[src/rtl/uart_tx_unit.sv]
`default_nettype none
// ============================================================================
// Module   : uart_tx_unit
// Brief    : FIFO-buffered 8N1 UART transmitter paced by a 16x oversampling tick.
// Revision : 1.0 - initial release
// ============================================================================
module uart_tx_unit #(
   parameter int DBIT    = 8,
   parameter int SB_TICK = 16,
   parameter int FIFO_W  = 2
) (
   input  logic       clk,
   input  logic       rst,
   input  logic       s_tick,
   input  logic       wr_uart,
   input  logic [7:0] w_data,
   output logic       tx,
   output logic       tx_full,
   output logic       tx_empty,
   output logic       tx_busy,
   output logic       tx_done_tick
);

   localparam int DEPTH = 2 ** FIFO_W;
   localparam int S_W   = 5;
   localparam int N_W   = (DBIT > 1) ? $clog2(DBIT) : 1;

   localparam logic [S_W-1:0] c_s_bit_last  = S_W'(15);
   localparam logic [S_W-1:0] c_s_stop_last = S_W'(SB_TICK - 1);
   localparam logic [N_W-1:0] c_n_last      = N_W'(DBIT - 1);

   typedef enum logic [1:0] {
      ST_IDLE  = 2'd0,
      ST_START = 2'd1,
      ST_DATA  = 2'd2,
      ST_STOP  = 2'd3
   } state_t;

   // ------------------------------------------------------------------
   // Transmit FIFO
   // ------------------------------------------------------------------
   logic [DBIT-1:0]   mem_q [DEPTH];
   logic [FIFO_W-1:0] wr_ptr_q, wr_ptr_d;
   logic [FIFO_W-1:0] rd_ptr_q, rd_ptr_d;
   logic              full_q, full_d;
   logic              empty_q, empty_d;

   state_t            state_q;
   logic              w_push;
   logic              w_pop;

   assign w_push = wr_uart & ~full_q;
   assign w_pop  = (state_q == ST_IDLE) & ~empty_q;

   always_comb begin
      wr_ptr_d = wr_ptr_q;
      rd_ptr_d = rd_ptr_q;
      full_d   = full_q;
      empty_d  = empty_q;
      if (w_push) begin
         wr_ptr_d = wr_ptr_q + FIFO_W'(1);
      end
      if (w_pop) begin
         rd_ptr_d = rd_ptr_q + FIFO_W'(1);
      end
      // A simultaneous push and pop leaves the occupancy, and so the flags, unchanged.
      if (w_push && !w_pop) begin
         empty_d = 1'b0;
         full_d  = (wr_ptr_d == rd_ptr_q);
      end else if (w_pop && !w_push) begin
         full_d  = 1'b0;
         empty_d = (rd_ptr_d == wr_ptr_q);
      end
   end

   always_ff @(posedge clk) begin
      if (w_push) begin
         mem_q[wr_ptr_q] <= w_data[DBIT-1:0];
      end
   end

   always_ff @(posedge clk) begin
      if (rst) begin
         wr_ptr_q <= '0;
         rd_ptr_q <= '0;
         full_q   <= 1'b0;
         empty_q  <= 1'b1;
      end else begin
         wr_ptr_q <= wr_ptr_d;
         rd_ptr_q <= rd_ptr_d;
         full_q   <= full_d;
         empty_q  <= empty_d;
      end
   end

   // ------------------------------------------------------------------
   // Frame serialiser
   // ------------------------------------------------------------------
   logic [S_W-1:0]  s_q;
   logic [N_W-1:0]  n_q;
   logic [DBIT-1:0] b_q;
   logic            tx_q;
   logic            busy_q;
   logic            done_q;
   logic [DBIT-1:0] w_b_shr;

   assign w_b_shr = b_q >> 1;

   // tx is loaded with the level of the state being entered so it stays a pure flop output.
   always_ff @(posedge clk) begin
      if (rst) begin
         state_q <= ST_IDLE;
         s_q     <= '0;
         n_q     <= '0;
         b_q     <= '0;
         tx_q    <= 1'b1;
         busy_q  <= 1'b0;
         done_q  <= 1'b0;
      end else begin
         done_q <= 1'b0;
         case (state_q)
            ST_IDLE: begin
               tx_q <= 1'b1;
               if (!empty_q) begin
                  b_q     <= mem_q[rd_ptr_q];
                  s_q     <= '0;
                  tx_q    <= 1'b0;
                  busy_q  <= 1'b1;
                  state_q <= ST_START;
               end
            end
            ST_START: begin
               if (s_tick) begin
                  if (s_q == c_s_bit_last) begin
                     s_q     <= '0;
                     n_q     <= '0;
                     tx_q    <= b_q[0];
                     state_q <= ST_DATA;
                  end else begin
                     s_q <= s_q + S_W'(1);
                  end
               end
            end
            ST_DATA: begin
               if (s_tick) begin
                  if (s_q == c_s_bit_last) begin
                     s_q <= '0;
                     b_q <= w_b_shr;
                     if (n_q == c_n_last) begin
                        tx_q    <= 1'b1;
                        state_q <= ST_STOP;
                     end else begin
                        n_q  <= n_q + N_W'(1);
                        tx_q <= w_b_shr[0];
                     end
                  end else begin
                     s_q <= s_q + S_W'(1);
                  end
               end
            end
            ST_STOP: begin
               if (s_tick) begin
                  if (s_q == c_s_stop_last) begin
                     done_q  <= 1'b1;
                     busy_q  <= 1'b0;
                     tx_q    <= 1'b1;
                     state_q <= ST_IDLE;
                  end else begin
                     s_q <= s_q + S_W'(1);
                  end
               end
            end
            default: begin
               tx_q    <= 1'b1;
               busy_q  <= 1'b0;
               state_q <= ST_IDLE;
            end
         endcase
      end
   end

   assign tx           = tx_q;
   assign tx_full      = full_q;
   assign tx_empty     = empty_q;
   assign tx_busy      = busy_q;
   assign tx_done_tick = done_q;

endmodule
`default_nettype wire

[config.mk]
export PLATFORM = ihp-sg13g2
export DESIGN_NAME = uart_tx_unit
export DESIGN_NICKNAME = d
export VERILOG_FILES = /design/src/rtl/uart_tx_unit.sv
export SDC_FILE = /design/constraint.sdc
export NUM_CORES = 1
export LEC_CHECK = 0
export BUFFER_PORTS_ARGS = -buffer_cell sg13g2_buf_2
export CAP_MARGIN = 0
export CELL_PAD_IN_SITES_DETAIL_PLACEMENT = 1
export CELL_PAD_IN_SITES_GLOBAL_PLACEMENT = 2
export CORE_MARGIN = 18
export CORE_UTILIZATION = 40
export CTS_BUF_LIST = sg13g2_buf_16
export DETAILED_ROUTE_END_ITERATION = 6
export PLACE_DENSITY_LB_ADDON = 0.25
export SYNTH_ARGS = -nofsm -noshare
export SYNTH_HDL_FRONTEND = slang
export SYNTH_SLANG_ARGS = --single-unit
[constraint.sdc]
create_clock -name clk -period 3.3 [get_ports clk]
set_input_delay 0 -clock clk [delete_from_list [all_inputs] [get_ports clk]]
set_output_delay 0 -clock clk [all_outputs]
set_load 0.02 [all_outputs]
After elaboration in Yosys (flattened, before gate mapping). Memories as Yosys holds them, arrays and structs flattened. A register that Yosys moved wholly into a read port is not among the register bits. Index checks and enable logic that the tools add are counted. Widths: inputs -> output; s select.

Bits in writable memories: 32. Memories kept: 1. Flip-flop bits (word level): 27. Output and inout bits: 5.

Memories: mem_q (depth 4, width 8, rd ports 1, clocked after Yosys merged registers in 1, wr ports 1, line 42) `logic [DBIT-1:0] mem_q [DEPTH];`.

Mux-type cells: 48. Eq/ne operators: 18. Add/sub/neg operators: 4. Reduce and logical (&&, ||, !) cells: 17. Bitwise operators: 6.

Operator list (count): $mux 5 (5); $mux 8 (3); $mux 2 (11); $ne 2x2->1 const B (10); $mux 1 (18); $pmux 8 s2 (1); $mux 3 (5); $pmux 5 s3 (1); $reduce_and 4->1 (3); $reduce_and 6->1 (2); $pmux 2 s4 (1); $reduce_and 8->1 (1); $reduce_bool 2->1 (4); $pmux 3 s2 (1); $add 5x1->5 const B (1); $eq 5x4->1 const B (1); $add 2x1->2 const B (2); $eq 2x2->1 (2); $eq 2x2->1 const B (2); $not 1->1 (4); $pmux 1 s4 (1); $add 3x1->3 const B (1); $eq 3x3->1 const B (1); $reduce_or 3->1 (1); other kinds (8) (11).

Depth between registers and ports, before layout. Gate-level depths: netlist of the first run.

Word-level depth: 6. Mapped depth: 7.

Worst setup path after synthesis of the first run. OpenSTA, ideal clock, no wires.

Kind: flip-flop to flip-flop. From: register s_q[0]. To: register state_q[0]. Data arrival time: 940 ps. Stages on the path, launching flop included: 8. Path slack: 2222 ps. Setup time: 138 ps. Buffers on the path: 2. Data required time: 3162 ps. Period minus slack after synthesis: 1078 ps. Path through: dfrbpq_1 > and3_1 > buf_8 > and3_1 > buf_8 > and2_2 > nand4_1 > a221oi_1.

Longest elaborated chain between the ends: 3. Elaborated cells on any way between the ends: 5. Classes of those cells: eq/ne (4); reduce/logical (1).

RTL lines: start: declaration (line 99) `logic [S_W-1:0] s_q;`; start signal: assignment (line 140) `s_q <= s_q + S_W'(1);`; start signal: assignment (line 157) `s_q <= s_q + S_W'(1);`; start signal: assignment (line 169) `s_q <= s_q + S_W'(1);`; $eq 5x4->1 * (line 134, 146, 163); $ne 2x2->1 (no source line); $reduce_and 8->1 (no source line) *; end signal: assignment (line 138) `state_q <= ST_DATA;`; end signal: assignment (line 151) `state_q <= ST_STOP;`; end signal: assignment (line 167) `state_q <= ST_IDLE;`; end: declaration (line 48) `state_t state_q;`.

Every way passes the cells marked *; elsewhere a longest branch is shown, timed or not. A chain may end at the register's enable or synchronous reset.

Final worst setup path of the first run.
From: register s_q[0]. To: register b_q[2].

Longest elaborated chain between the ends: 3.

RTL lines: $eq 5x4->1 (line 146) `if (s_q == c_s_bit_last) begin`; $ne 2x2->1 (no source line); $reduce_and 4->1 (no source line); end signal: assignment (line 125) `b_q <= mem_q[rd_ptr_q];`; end signal: assignment (line 148) `b_q <= w_b_shr;`; end: declaration (line 101) `logic [DBIT-1:0] b_q;`.

Every way passes these cells.

==> results of run 1 <==
-- Yosys cell counts (4+ instances only) --
master / number / area [sq um]
sg13g2_nand2_1: 11 / 79.83
sg13g2_mux4_1: 8 / 304.8
sg13g2_and2_1: 10 / 90.72
sg13g2_xnor2_1: 4 / 58.06
sg13g2_nand4_1: 5 / 54.43
sg13g2_inv_1: 7 / 38.10
sg13g2_dfrbpq_1: 59 / 2890
sg13g2_a21oi_2: 4 / 58.06
sg13g2_nor3_1: 4 / 36.29
sg13g2_a21oi_1: 22 / 199.6
sg13g2_o21ai_1: 14 / 127.0
sg13g2_mux2_1: 34 / 616.9
sg13g2_nor2_1: 14 / 101.6
sg13g2_buf_8: 4 / 94.35
sg13g2_nor2b_1: 6 / 54.43
-- worst register-to-register path, stage delays in order, from the launching register on --
cell             delay, ps
sg13g2_dfrbpq_1        210
sg13g2_and3_1          210
sg13g2_nand4_1         220
sg13g2_a21oi_2         240
sg13g2_buf_1           200
sg13g2_o21ai_1          80
sg13g2_a21oi_1          70
-- stage by stage --
stage	instance area, sq um	std cells	worst slack [ps]	power (uW)
after floorplan	5634	301	2222	1453
after global placement	5701	316	1987	1515
after detailed placement	5701	316	1949	1523
after CTS	6646	347	1938	2551
after global routing	6646	347	1798	2629
final	6646	347	1938	2534
-- sequential cells by signal, summed over array words and instances, names as in the netlist --
signal / flops
mem_q: 32
tx_done_tick: 1
b_q: 8
state_q: 2
tx_empty: 1
tx_busy: 1
s_q: 5
n_q: 3
wr_ptr_q: 2
tx: 1
tx_full: 1
rd_ptr_q: 2
-- worst paths after layout --
check / start / endpoint / depth (start not counted)
setup / recovery: s_q[0] / b_q[2] / 6
hold / removal: w_data[0] / mem_q[0][0] / 2
setup reg to reg: s_q[0] / b_q[2] / 6
hold reg to reg: s_q[4] / s_q[4] / 2
-- placed cells by master, fill, tap and decap left out, types with 5 or more instances in the layout --
cell type,instances
sg13g2_a21oi_1,22
sg13g2_and2_1,10
sg13g2_buf_1,9
sg13g2_buf_16,17
sg13g2_buf_2,16
sg13g2_dfrbpq_1,59
sg13g2_dlygate4sd3_1,9
sg13g2_inv_1,12
sg13g2_mux2_1,34
sg13g2_mux4_1,8
sg13g2_nand2_1,11
sg13g2_nand4_1,5
sg13g2_nor2_1,14
sg13g2_nor2b_1,6
sg13g2_o21ai_1,14
sg13g2_tiehi,59
-- logic make-up after synthesis --
kind of cell,after synthesis
AND/OR/NAND/NOR,72
flip-flops,59
AO/OA/AOI/OAI,46
multiplexers,42
buffers and inverters,17
XOR/XNOR,6
other,1
-- area by class of cell --
class / count / area share [%]
sequential: 59 / 43.49
clock inverter: 5 / 0.4095
multi-input combinational: 166 / 32.10
timing repair buffer: 34 / 5.378
tie: 59 / 6.443
inverter: 7 / 0.5733
clock buffer: 17 / 11.60
-- metal layers --
metal | vias to the layer above | GRT usage (%) | routed length, um
Metal1 | 1075 | - | -
Metal2 | 889 | 15.88 | 5080
Metal3 | 11 | 9.024 | 3558
Metal4 | 0 | 0 | 93
Metal5 | - | 0 | 0
-- power by group through the flow --
stage,Clock (uW),Combinational [uW],Sequential (uW)
2_1_floorplan,0,207,1250
3_3_place_gp,0,238,1280
3_5_place_dp,0,245,1280
4_1_cts,1030,254,1270
5_1_grt,1060,283,1290
6_report,1010,252,1270
-- repair_timing --
action                    in CTS  in global routing
hold buffers                   9                  0
setup buffers                  0                  0
hold endpoints to repair      24                  0
gates resized for setup        0                  0
==> metrics list, run 1 <==
- The flow ran to the end, but the final reports show violations.
- Violations in the final reports: fanout limit
- Share of cells above drive strength 1: 13.26%
- Kind of end point of the critical path: flop
* Combinational family with the most area after synthesis: multiplexers
- Synthesis produced 243 cells.
* Minimum setup slack among reg-to-reg paths: 1940 ps
- STA classifies the critical path startpoint as a flop.
* Util after Layout: 53.30%
- Power spent charging and discharging nets: 431.5 uW
* Drt first-iter violations: 103
* Sequential cell fraction of total power: 50.1%
* Clock insertion delay at the later pin of the skew report: 210 ps
* Area of the core: 12470 sq um
- Detailed placement ended at an HPWL of 6274 um.
- Summed over all layers, the global routing overflow is 0.
* Clock root buffer: sg13g2_buf_16
- Footprint of the multi-input gates: 2134 sq um
- The number of max-slew violations in the final report was 0.
- Part of the Yosys area used for sequential elements: 55.45%
- Setup repair after global routing left no endpoint under its margin.
- Number of CTS-inserted buffers: 17
- The via count of the first global-routing pass is 2273.
* Largest net degree at the start of global routing: 17
- The tool flagged a number of max-cap violations equal to 0.
* Post-detailed-route DRC marker count: 0
- Of the post-synthesis cell area, the part taken by muxes is 17.68%.
- Buffers placed on the I/O ports in this run total 16.
- The largest individual stage delay along the critical path comes from the cell sg13g2_a21oi_2.
- Vias after detailed routing: 1975
- Clock tree synthesis found a total of 59 sinks.
- Tapcell Cnt: 0
- Setup violations remaining at the end of the flow were counted as 0.
* Clock transition at the registers of the reported paths: 20 ps
- The worst hold path belongs to the class in -> reg.
- Across the whole layout, storage elements account for 2890 sq um.
* Family of cells with the greatest summed delay on the critical path: simple AND/OR/NAND/NOR gates
* Number of antenna cells inserted: 0
- Between clock sinks in the finished design, the worst skew comes to 3.354 ps.
- Crit-path cells: and3_1, nand4_1, a21oi_2, buf_1, o21ai_1, a21oi_1
* Max Buffers Root-to-Sink: 2
- Die span in x: 150.2 um
- Synth-to-Final Area Change: 27.50%
- Summing the areas of all xor and xnor instances in the mapped netlist gives 1.671% of the synthesized area.
* Cell area after technology mapping: 5213 sq um
- After synthesis, the mean cell area works out to 21.45 sq um.
* H-tree levels: 4
- Required time of the worst setup path: 3380 ps
- Number of distinct library cell variants in the gate-level netlist after synthesis: 33
- Final hold violation count: 0
* Data arrival time of the worst path: 1450 ps
- At the pin with the least slew margin, the transition time is 450.2 ps.
- The first global-routing pass estimated 14820 um of wire.
- For this run, the number of Yosys warnings is 1.
* Register bit count reported by yosys: 59
- Net switching share of the total power: 17.03%
* Die Ht: 150.2 um
- Initial standard-cell utilization of the core: 41.80%
- Of the available clock period, the critical path in the final layout requires 41.26%.
* Area enclosed by the die boundary: 22550 sq um
- The largest single stage delay on the critical path is 240 ps.
- Remaining number of nets flagged by the antenna check after routing: 0
- Most used DFF post-synth: sg13g2_dfrbpq_1
* Part of the power in combinational logic: 10.0%
- Total negative slack: 0 ps
- Across all hold checks on the routed design, the worst slack comes to 18.70 ps.
- Relative slew margins: 82.04%
- For this design the ratio of total power to cell area is 381.2 nW/um^2.
* Average detailed-routed wire length per instance: 25.16 um
- Clock network fraction of total power: 40.0%
- DRT Wirelength: 8732 um
* P_int: 2102 uW
- Worst Path Buf+Inv: 1
* Number of antenna violations at the first check in global routing: 0
* Compound-cell area share of the yosys netlist: 8.840%
- Max Fanout on Critical Path: 8
- The analysis attributes to cell leakage a power of 0.3813 uW.
- The congestion estimate from routability-driven global placement came to 0.4650.
- Largest voltage drop on the vdd net: 0.003909 V
- I/O pin count: 17
- Row generation in the floorplan step produced 29 rows.
- The first TritonRoute pass finished after 4 iterations.
- Global-route usage over all layers: 6.032%
* Highest Clock Rate: 734.4 MHz
- Critical path start-end classification: reg -> reg
* Number of nets in the layout: 356
* Clock tree from TritonCTS: done
- After Yosys synthesis, and, or, nand and nor cells account for 12.74% of the synthesized area.
* Min Clock Period, post-route: 1362 ps
- Filler Cells Inserted: 770
* Vias per inst: 5.692
- The number of max-fanout violations in the final report is 1.
(Power assumes the default switching activity.)
==> run 2: changes to the inputs <==
- clock period: 3.3 -> 1.3 ns (I/O delays scaled with it)
==> run 2 against run 1 <==
  * The flow still finishes with violations (fanout limit)
  * Clock power grew to 2.6 times the previous value
  * Wire length grew 0.44%
  * Register-to-register slack lost 1800 ps
  * Count of clock-buffer cells in the layout is the same
  * Power grew to 2.5 times the previous value
  * Via count grew 3.6%
  * Maximum frequency grew 14%
  * Global-route usage shrank 0.11 points
  * Sequential share of layout area shrank 0.82 points
  * Final area grew 1.9%
  * Largest power group unchanged
==> metrics list, run 2 (same netlist as run 1, synthesis figures left out) <==
- The placer's final routability congestion estimate is 0.4638 (-0.26%).
* Initial standard-cell utilization of the core: 41.80% (unchanged)
- The number of flip-flops under the largest register name was 32 (unchanged).
* Max Buffers Root-to-Sink: 2 (unchanged)
- Share of cells above drive strength 1: 14.88% (+1.6 points)
* Die span in x: 150.2 um (unchanged)
- Global-route usage over all layers: 5.924% (-0.11 points)
* Remaining number of nets flagged by the antenna check after routing: 0 (unchanged)
- The endpoint identified for the worst register-to-register timing path is b_q[4].
- Clock root buffer: sg13g2_buf_16
- Number of pins exceeding their max-slew limit in the final report: 0 (unchanged)
* Top routing layer used: Metal4
- The top cell types in the final layout, fill and taps aside, are 59 x sg13g2_dfrbpq_1, 59 x sg13g2_tiehi, 34 x sg13g2_mux2_1, 23 x sg13g2_buf_2, 22 x sg13g2_a21oi_1.
* Power per unit of standard cell area: 953.2 nW/um^2 (+150%)
* Routed length on Metal2: 5114 um (+0.67%)
- Depth of the worst register-to-register path: 7 (+1)
* H-tree levels: 4 (unchanged)
* Clock insertion delay at the later pin of the skew report: 210 ps (about the same)
- Number of violations of the max-capacitance limit: 0 (unchanged)
- Relative slew margins: 91.34% (+9.3 points)
- PnR Total Power: 6456 uW (+150%)
* Critical path start-end classification: reg -> reg
- TritonCTS built the clock tree.
* I/O pin count: 17 (unchanged)
- Least-Margin Pin Slew: 217.2 ps (-233.0 ps)
- The final-layout setup total negative slack was 0 ps (unchanged).
- STA classifies the critical path startpoint as a flop.
- The net total in the final layout came to 372 (+4.5%).
- Hold Path Class: in -> reg
- The clock buffer count from CTS was 17 (unchanged).
- Drt first-iter violations: 65 (-37%)
- Pins over their fanout limit: 1 (unchanged)
* Outcome: finished with violations
- The clock net sink count came to 59 (unchanged).
- The leakage power is 0.3734 uW (-2.1%).
- The total wirelength of the detailed-routed design came to 8770 um (+0.44%).
- The endpoint arrival time on the critical path was 1280 ps (-170 ps).
- Vias per inst: 5.636 (-0.97%)
* Vias after detailed routing: 2046 (+3.6%)
* Minimum setup slack among reg-to-reg paths: 110 ps (-1830 ps)
* Post-route fraction of the period consumed by the critical path: 91.88% (+51 points)
- The checks that failed: fanout limit.
* Number of global-route vias before repair: 2217 (-2.5%)
* Highest Clock Rate: 837.2 MHz (+14%)
- The chip height came to 150.2 um (unchanged).
* Final hold violation count: 0 (unchanged)
* Post-detailed-route DRC marker count: 0 (unchanged)
- Overall overflow remaining after global route: 0 (unchanged)
- Area of the core: 12470 sq um (unchanged)
- Startpoint of the lowest-slack register-to-register path: s_q[1]
- Most flop-heavy register: mem_q
- Hold Crit Endpoint: mem_q[1][0]
- Largest voltage drop on the vdd net: 0.005751 V (+47%)
* Metal3 layer wire length in the routed design: 3556 um (about the same)
- Tapcell Cnt: 0 (unchanged)
- The pin count of the biggest net entering global routing was 17 (unchanged).
* Kind of end point of the critical path: flop
- The clock-pin slew on the worst setup and hold paths was 20 ps (about the same).
- Synth-to-Final Area Change: 29.93%
* Number of failing setup endpoints in the final timing report: 0 (unchanged)
- The initial antenna violation count came to 0 (unchanged).
* Drt first pass iters: 4 (unchanged)
- The detailed-route wire length per cell was 24.16 um (-4.0%).
* First-pass GRT wire length: 14460 um (-2.5%)
- The cell depth of the worst min-delay path came to 2 (unchanged).
- In this run the most critical hold path is launched from w_data[0].
- The count of input and output buffers is 16 (unchanged).
- The final clock skew was 1.726 ps (-1.629 ps).
- The total inserted antenna cells came to 0 (unchanged).
- The Metal4 routed wirelength was 98 um (+5.4%).
* Required time of the worst setup path: 1390 ps (-1990 ps)
- The largest registers in the layout are mem_q x32, b_q x8, s_q x5.
- The maximum fanout count along the critical path is 8 (unchanged).
- The post-DP HPWL is 6326 um (+0.83%).
- The standard-cell row count came to 29 (unchanged).
- The time the final worst path needs with I/O delays and setup came to 1194 ps (-167.3 ps).
- Area enclosed by the die boundary: 22550 sq um (unchanged)
-- run 2: changes by cell type in the layout (fill, tap and decap cells not counted), sizes merged --
cell	before	now
dlygate4sd3	9	8
buf	42	59
-- run 2: worst max-delay path: stages (launching register included) --
cell	delay, ps
sg13g2_dfrbpq_1	220
sg13g2_and3_1	170
sg13g2_nand4_1	120
sg13g2_buf_2	120
sg13g2_a21oi_2	110
sg13g2_buf_2	150
sg13g2_buf_1	120
sg13g2_a21oi_1	70
-- run 2: layer usage --
| layer | GRT usage (%) | vias to the layer above |
|---|---|---|
| Metal1 | - | 1103 |
| Metal3 | 8.516 | 21 |
| Metal2 | 16.04 | 922 |
| Metal5 | 0 | - |
| Metal4 | 0 | 0 |
-- run 2: area by class of cell --
| type | count | area, sq um |
|---|---|---|
| fill | 771 | 5697 |
| tie | 59 | 428.2 |
| timing repair buffer | 50 | 484.4 |
| clock inverter | 5 | 27.22 |
| sequential | 59 | 2890 |
| clock buffer | 17 | 771.1 |
| multi-input combinational | 166 | 2134 |
| inverter | 7 | 38.10 |
-- run 2: power by group --
part,total (uW),internal [uW],switching (uW)
Combinational,676,415,261
Sequential,3190,3040,153
Clock,2590,1890,696
-- run 2: timing repair --
item                                   in CTS  in global routing
endpoints found under the hold margin      23                  0
hold buffers                                8                  0
resized for setup                           0                  0
setup endpoints to repair                   0                  6
setup buffers                               0                  1
-- run 2: through the flow --
stage          cells  cell area [sq um]  hold WS [ps]  util [%]  worst slack (ps)
2_1_floorplan    301               5634         122.6         -             221.8
3_3_place_gp     332               5835         169.8     46.79             136.2
3_5_place_dp     332               5835         165.3     46.79             107.2
4_1_cts          362               6764         1.140     54.24             94.15
5_1_grt          363               6773         3.160     54.31            -12.38
6_report         363               6773         19.26     54.31             105.5
-- run 2: worst max path at each step --
stage,to,from
4_1_cts,b_q[3],s_q[1]
5_1_grt,b_q[3],s_q[1]
2_1_floorplan,state_q[0],s_q[0]
3_3_place_gp,s_q[2],s_q[1]
3_5_place_dp,b_q[4],s_q[0]
6_report,b_q[4],s_q[1]
==> run 3: changes to the inputs <==
- BUFFER_PORTS_ARGS: -buffer_cell sg13g2_buf_2 -> not set
- DONT_BUFFER_PORTS: not set -> 1
==> run 3 against run 2 <==
  * The run still ends with fanout limit unresolved
  * Maximum frequency rose by 4.7%
  * Non-clock buffer count fell by 18
  * Sequential share of layout area rose by 0.85 points
  * Clock power barely moved
  * Register-to-register slack improved by 50 ps
==> metrics list, run 3 (same netlist as run 1, synthesis figures left out) <==
- The chip height was 150.2 um (unchanged).
- The maximum vdd drop was 0.004822 V (-16%).
- Violations in the final reports: fanout limit
- Synth-to-Final Area Change: 27.39%
* Max Fanout on Critical Path: 8 (unchanged)
* Util after Layout: 53.25% (-1.1 points)
- Number of pins exceeding their max-slew limit in the final report: 0 (unchanged)
* Relative slew margins: 90.41% (-0.93 points)
- The time the final worst path needs with I/O delays and setup was 1141 ps (-53.32 ps).
- The endpoint arrival time on the critical path came to 1210 ps (-70 ps).
- Leakage power summed over all cells: 0.3842 uW (+2.9%)
- The inserted tap cell count is 0 (unchanged).
* Area enclosed by the die boundary: 22550 sq um (unchanged)
* Family of cells with the greatest summed delay on the critical path: simple AND/OR/NAND/NOR gates
- Remaining number of nets flagged by the antenna check after routing: 0 (unchanged)
* Final weighted congestion of routability-driven global placement: 0.4577 (-1.3%)
- The share of cells above drive strength 1 came to 11.01% (-3.9 points).
* Required time of the worst setup path: 1360 ps (-30 ps)
- Number of failing setup endpoints in the final timing report: 0 (unchanged)
- The final-report hold violation count was 0 (unchanged).
- Die span in x: 150.2 um (unchanged)
- I/O pin count: 17 (unchanged)
- The count of input and output buffers is 0 (-16).
- The number of max-fanout violations in the final report is 1 (unchanged).
- Unrepaired setup endpoints after global routing: no
- The filler-free cell count of the finished design is 345 (-5.0%).
- The pin count of the biggest net entering global routing was 19 (+2).
- The total vias in the final route was 2013 (-1.6%).
* Crit-path cells: nor2_2, a221oi_1, and2_1, o21ai_1, nor4_1
- Category of the worst setup path launch point: flop
- The DRC violation count after routing is 0 (unchanged).
* Drt first-iter violations: 104 (+60%)
* DP Cell Count: 311 (-6.3%)
- The number of buffer and inverter stages on the critical path came to 0 (-3).
- Clock tree from TritonCTS: done
- Drt first pass iters: 4 (unchanged)
- Initial standard-cell utilization of the core: 41.80% (unchanged)
- The largest registers in the layout are mem_q x32, b_q x8, s_q x5.
- In the layout the commonest cells are 59 x sg13g2_dfrbpq_1, 59 x sg13g2_tiehi, 34 x sg13g2_mux2_1, 22 x sg13g2_a21oi_1, 17 x sg13g2_buf_16.
* Vias per inst: 5.835 (+3.5%)
* Power per unit of standard cell area: 966.5 nW/um^2 (+1.4%)
- Max Buffers Root-to-Sink: 2 (unchanged)
- Filler Cells Inserted: 766 (-0.65%)
- The clock buffer count from CTS is 17 (unchanged).
- STA classifies the critical path endpoint as a flop.
* Final HPWL from detailed placement: 5870 um (-7.2%)
* Sinks on the clock net: 59 (unchanged)
- The insertion delay of the later-clocked pin in the worst-skew pair came to 210 ps (about the same).
- Average detailed-routed wire length per instance: 24.46 um (+1.2%)
* Overall overflow remaining after global route: 0 (unchanged)
* DRT Wirelength: 8439 um (-3.8%)
* First-pass GRT wire length: 13870 um (-4.0%)
* Area of the core: 12470 sq um (unchanged)
- Fin Clk Skew: 5.430 ps (+3.704 ps)
- H-tree levels: 4 (unchanged)
- Number of nets in the layout: 354 (-4.8%)
- Number of placement rows: 29 (unchanged)
- Outcome: finished with violations
* Number of antenna violations at the first check in global routing: 0 (unchanged)
* Number of global-route vias before repair: 2216 (-0.045%)
* Cell at the slowest stage of the critical path: sg13g2_dfrbpq_1
- Clock transition at the registers of the reported paths: 20 ps (about the same)
- Global-route usage over all layers: 5.672% (-0.25 points)
- Hold Path Class: in -> reg
* Post-CTS repair timing setup buffer count: 0 (unchanged)
- The final-layout setup total negative slack came to 0 ps (unchanged).
- Slowest Stage Delay on Critical Path: 260 ps (+40 ps)
- The total inserted antenna cells came to 0 (unchanged).
- Critical path start-end classification: reg -> reg
- The tree is rooted in a sg13g2_buf_16.
* Number of violations of the max-capacitance limit: 0 (unchanged)
- Flip-flop count of the largest register, all copies and words added: 32 (unchanged)
* Highest Clock Rate: 876.3 MHz (+4.7%)
- Least-Margin Pin Slew: 240.5 ps (+23.31 ps)
- Most flop-heavy register: mem_q
- Post-route fraction of the period consumed by the critical path: 87.78% (-4.1 points)
==> run 3: metal layers <==
metal,track usage [%],part of all wire (%),routed length [um],vias up
Metal1,-,-,-,1067
Metal2,14.91,54,4565,932
Metal3,8.500,45,3769,14
Metal4,0,1.2,104,0
Metal5,0,0,0,-
==> run 3: path summary, 6_finish.rpt <==
check | depth (start not counted) | slack, ps | endpoint | from
worst max-delay path | 5 | 160 | s_q[2] | state_q[0]
worst min-delay path | 4 | 90 | wr_ptr_q[0] | wr_uart
worst max register to register | 5 | 160 | s_q[2] | state_q[0]
worst min register to register | 2 | 280 | s_q[4] | s_q[4]
==> run 3: layout make-up <==
cell class,instances,area [sq um],area share (%)
sequential,59,2890,43.52
timing repair buffer,32,352.0,5.301
multi-input combinational,166,2134,32.13
clock inverter,5,27.22,0.4098
tie,59,428.2,6.448
inverter,7,38.10,0.5738
clock buffer,17,771.1,11.61
==> run 3: worst reg2reg max path, stage delays in order (launching register included) <==
cell and delay, ps:
sg13g2_dfrbpq_1 260, sg13g2_nor2_2 60, sg13g2_a221oi_1 220, sg13g2_and2_1 200, sg13g2_o21ai_1 110, sg13g2_nor4_1 140
==> run 3: metrics by stage <==
stage / hold slack [ps] / total power [uW] / cell area [sq um] / setup slack (ps)
2_1_floorplan: 122.6 / 3689 / 5634 / 221.8
3_3_place_gp: 65.44 / 3824 / 5663 / 164.2
3_5_place_dp: 70.60 / 3843 / 5663 / 161.6
4_1_cts: 88.98 / 6475 / 6624 / 160.1
5_1_grt: 108.4 / 6659 / 6641 / 26.81
6_report: 90.67 / 6418 / 6641 / 158.8
==> run 3: timing repair <==
item | CTS | global route
setup endpoints to repair | 0 | 3
hold endpoints to repair | 51 | 0
hold buffers | 10 | 0
resized for setup | 0 | 1
==> run 3: power breakdown <==
part	internal, uW	switching [uW]
clock network	1890	672
registers	3040	166
logic	405	242
total	5340	1080
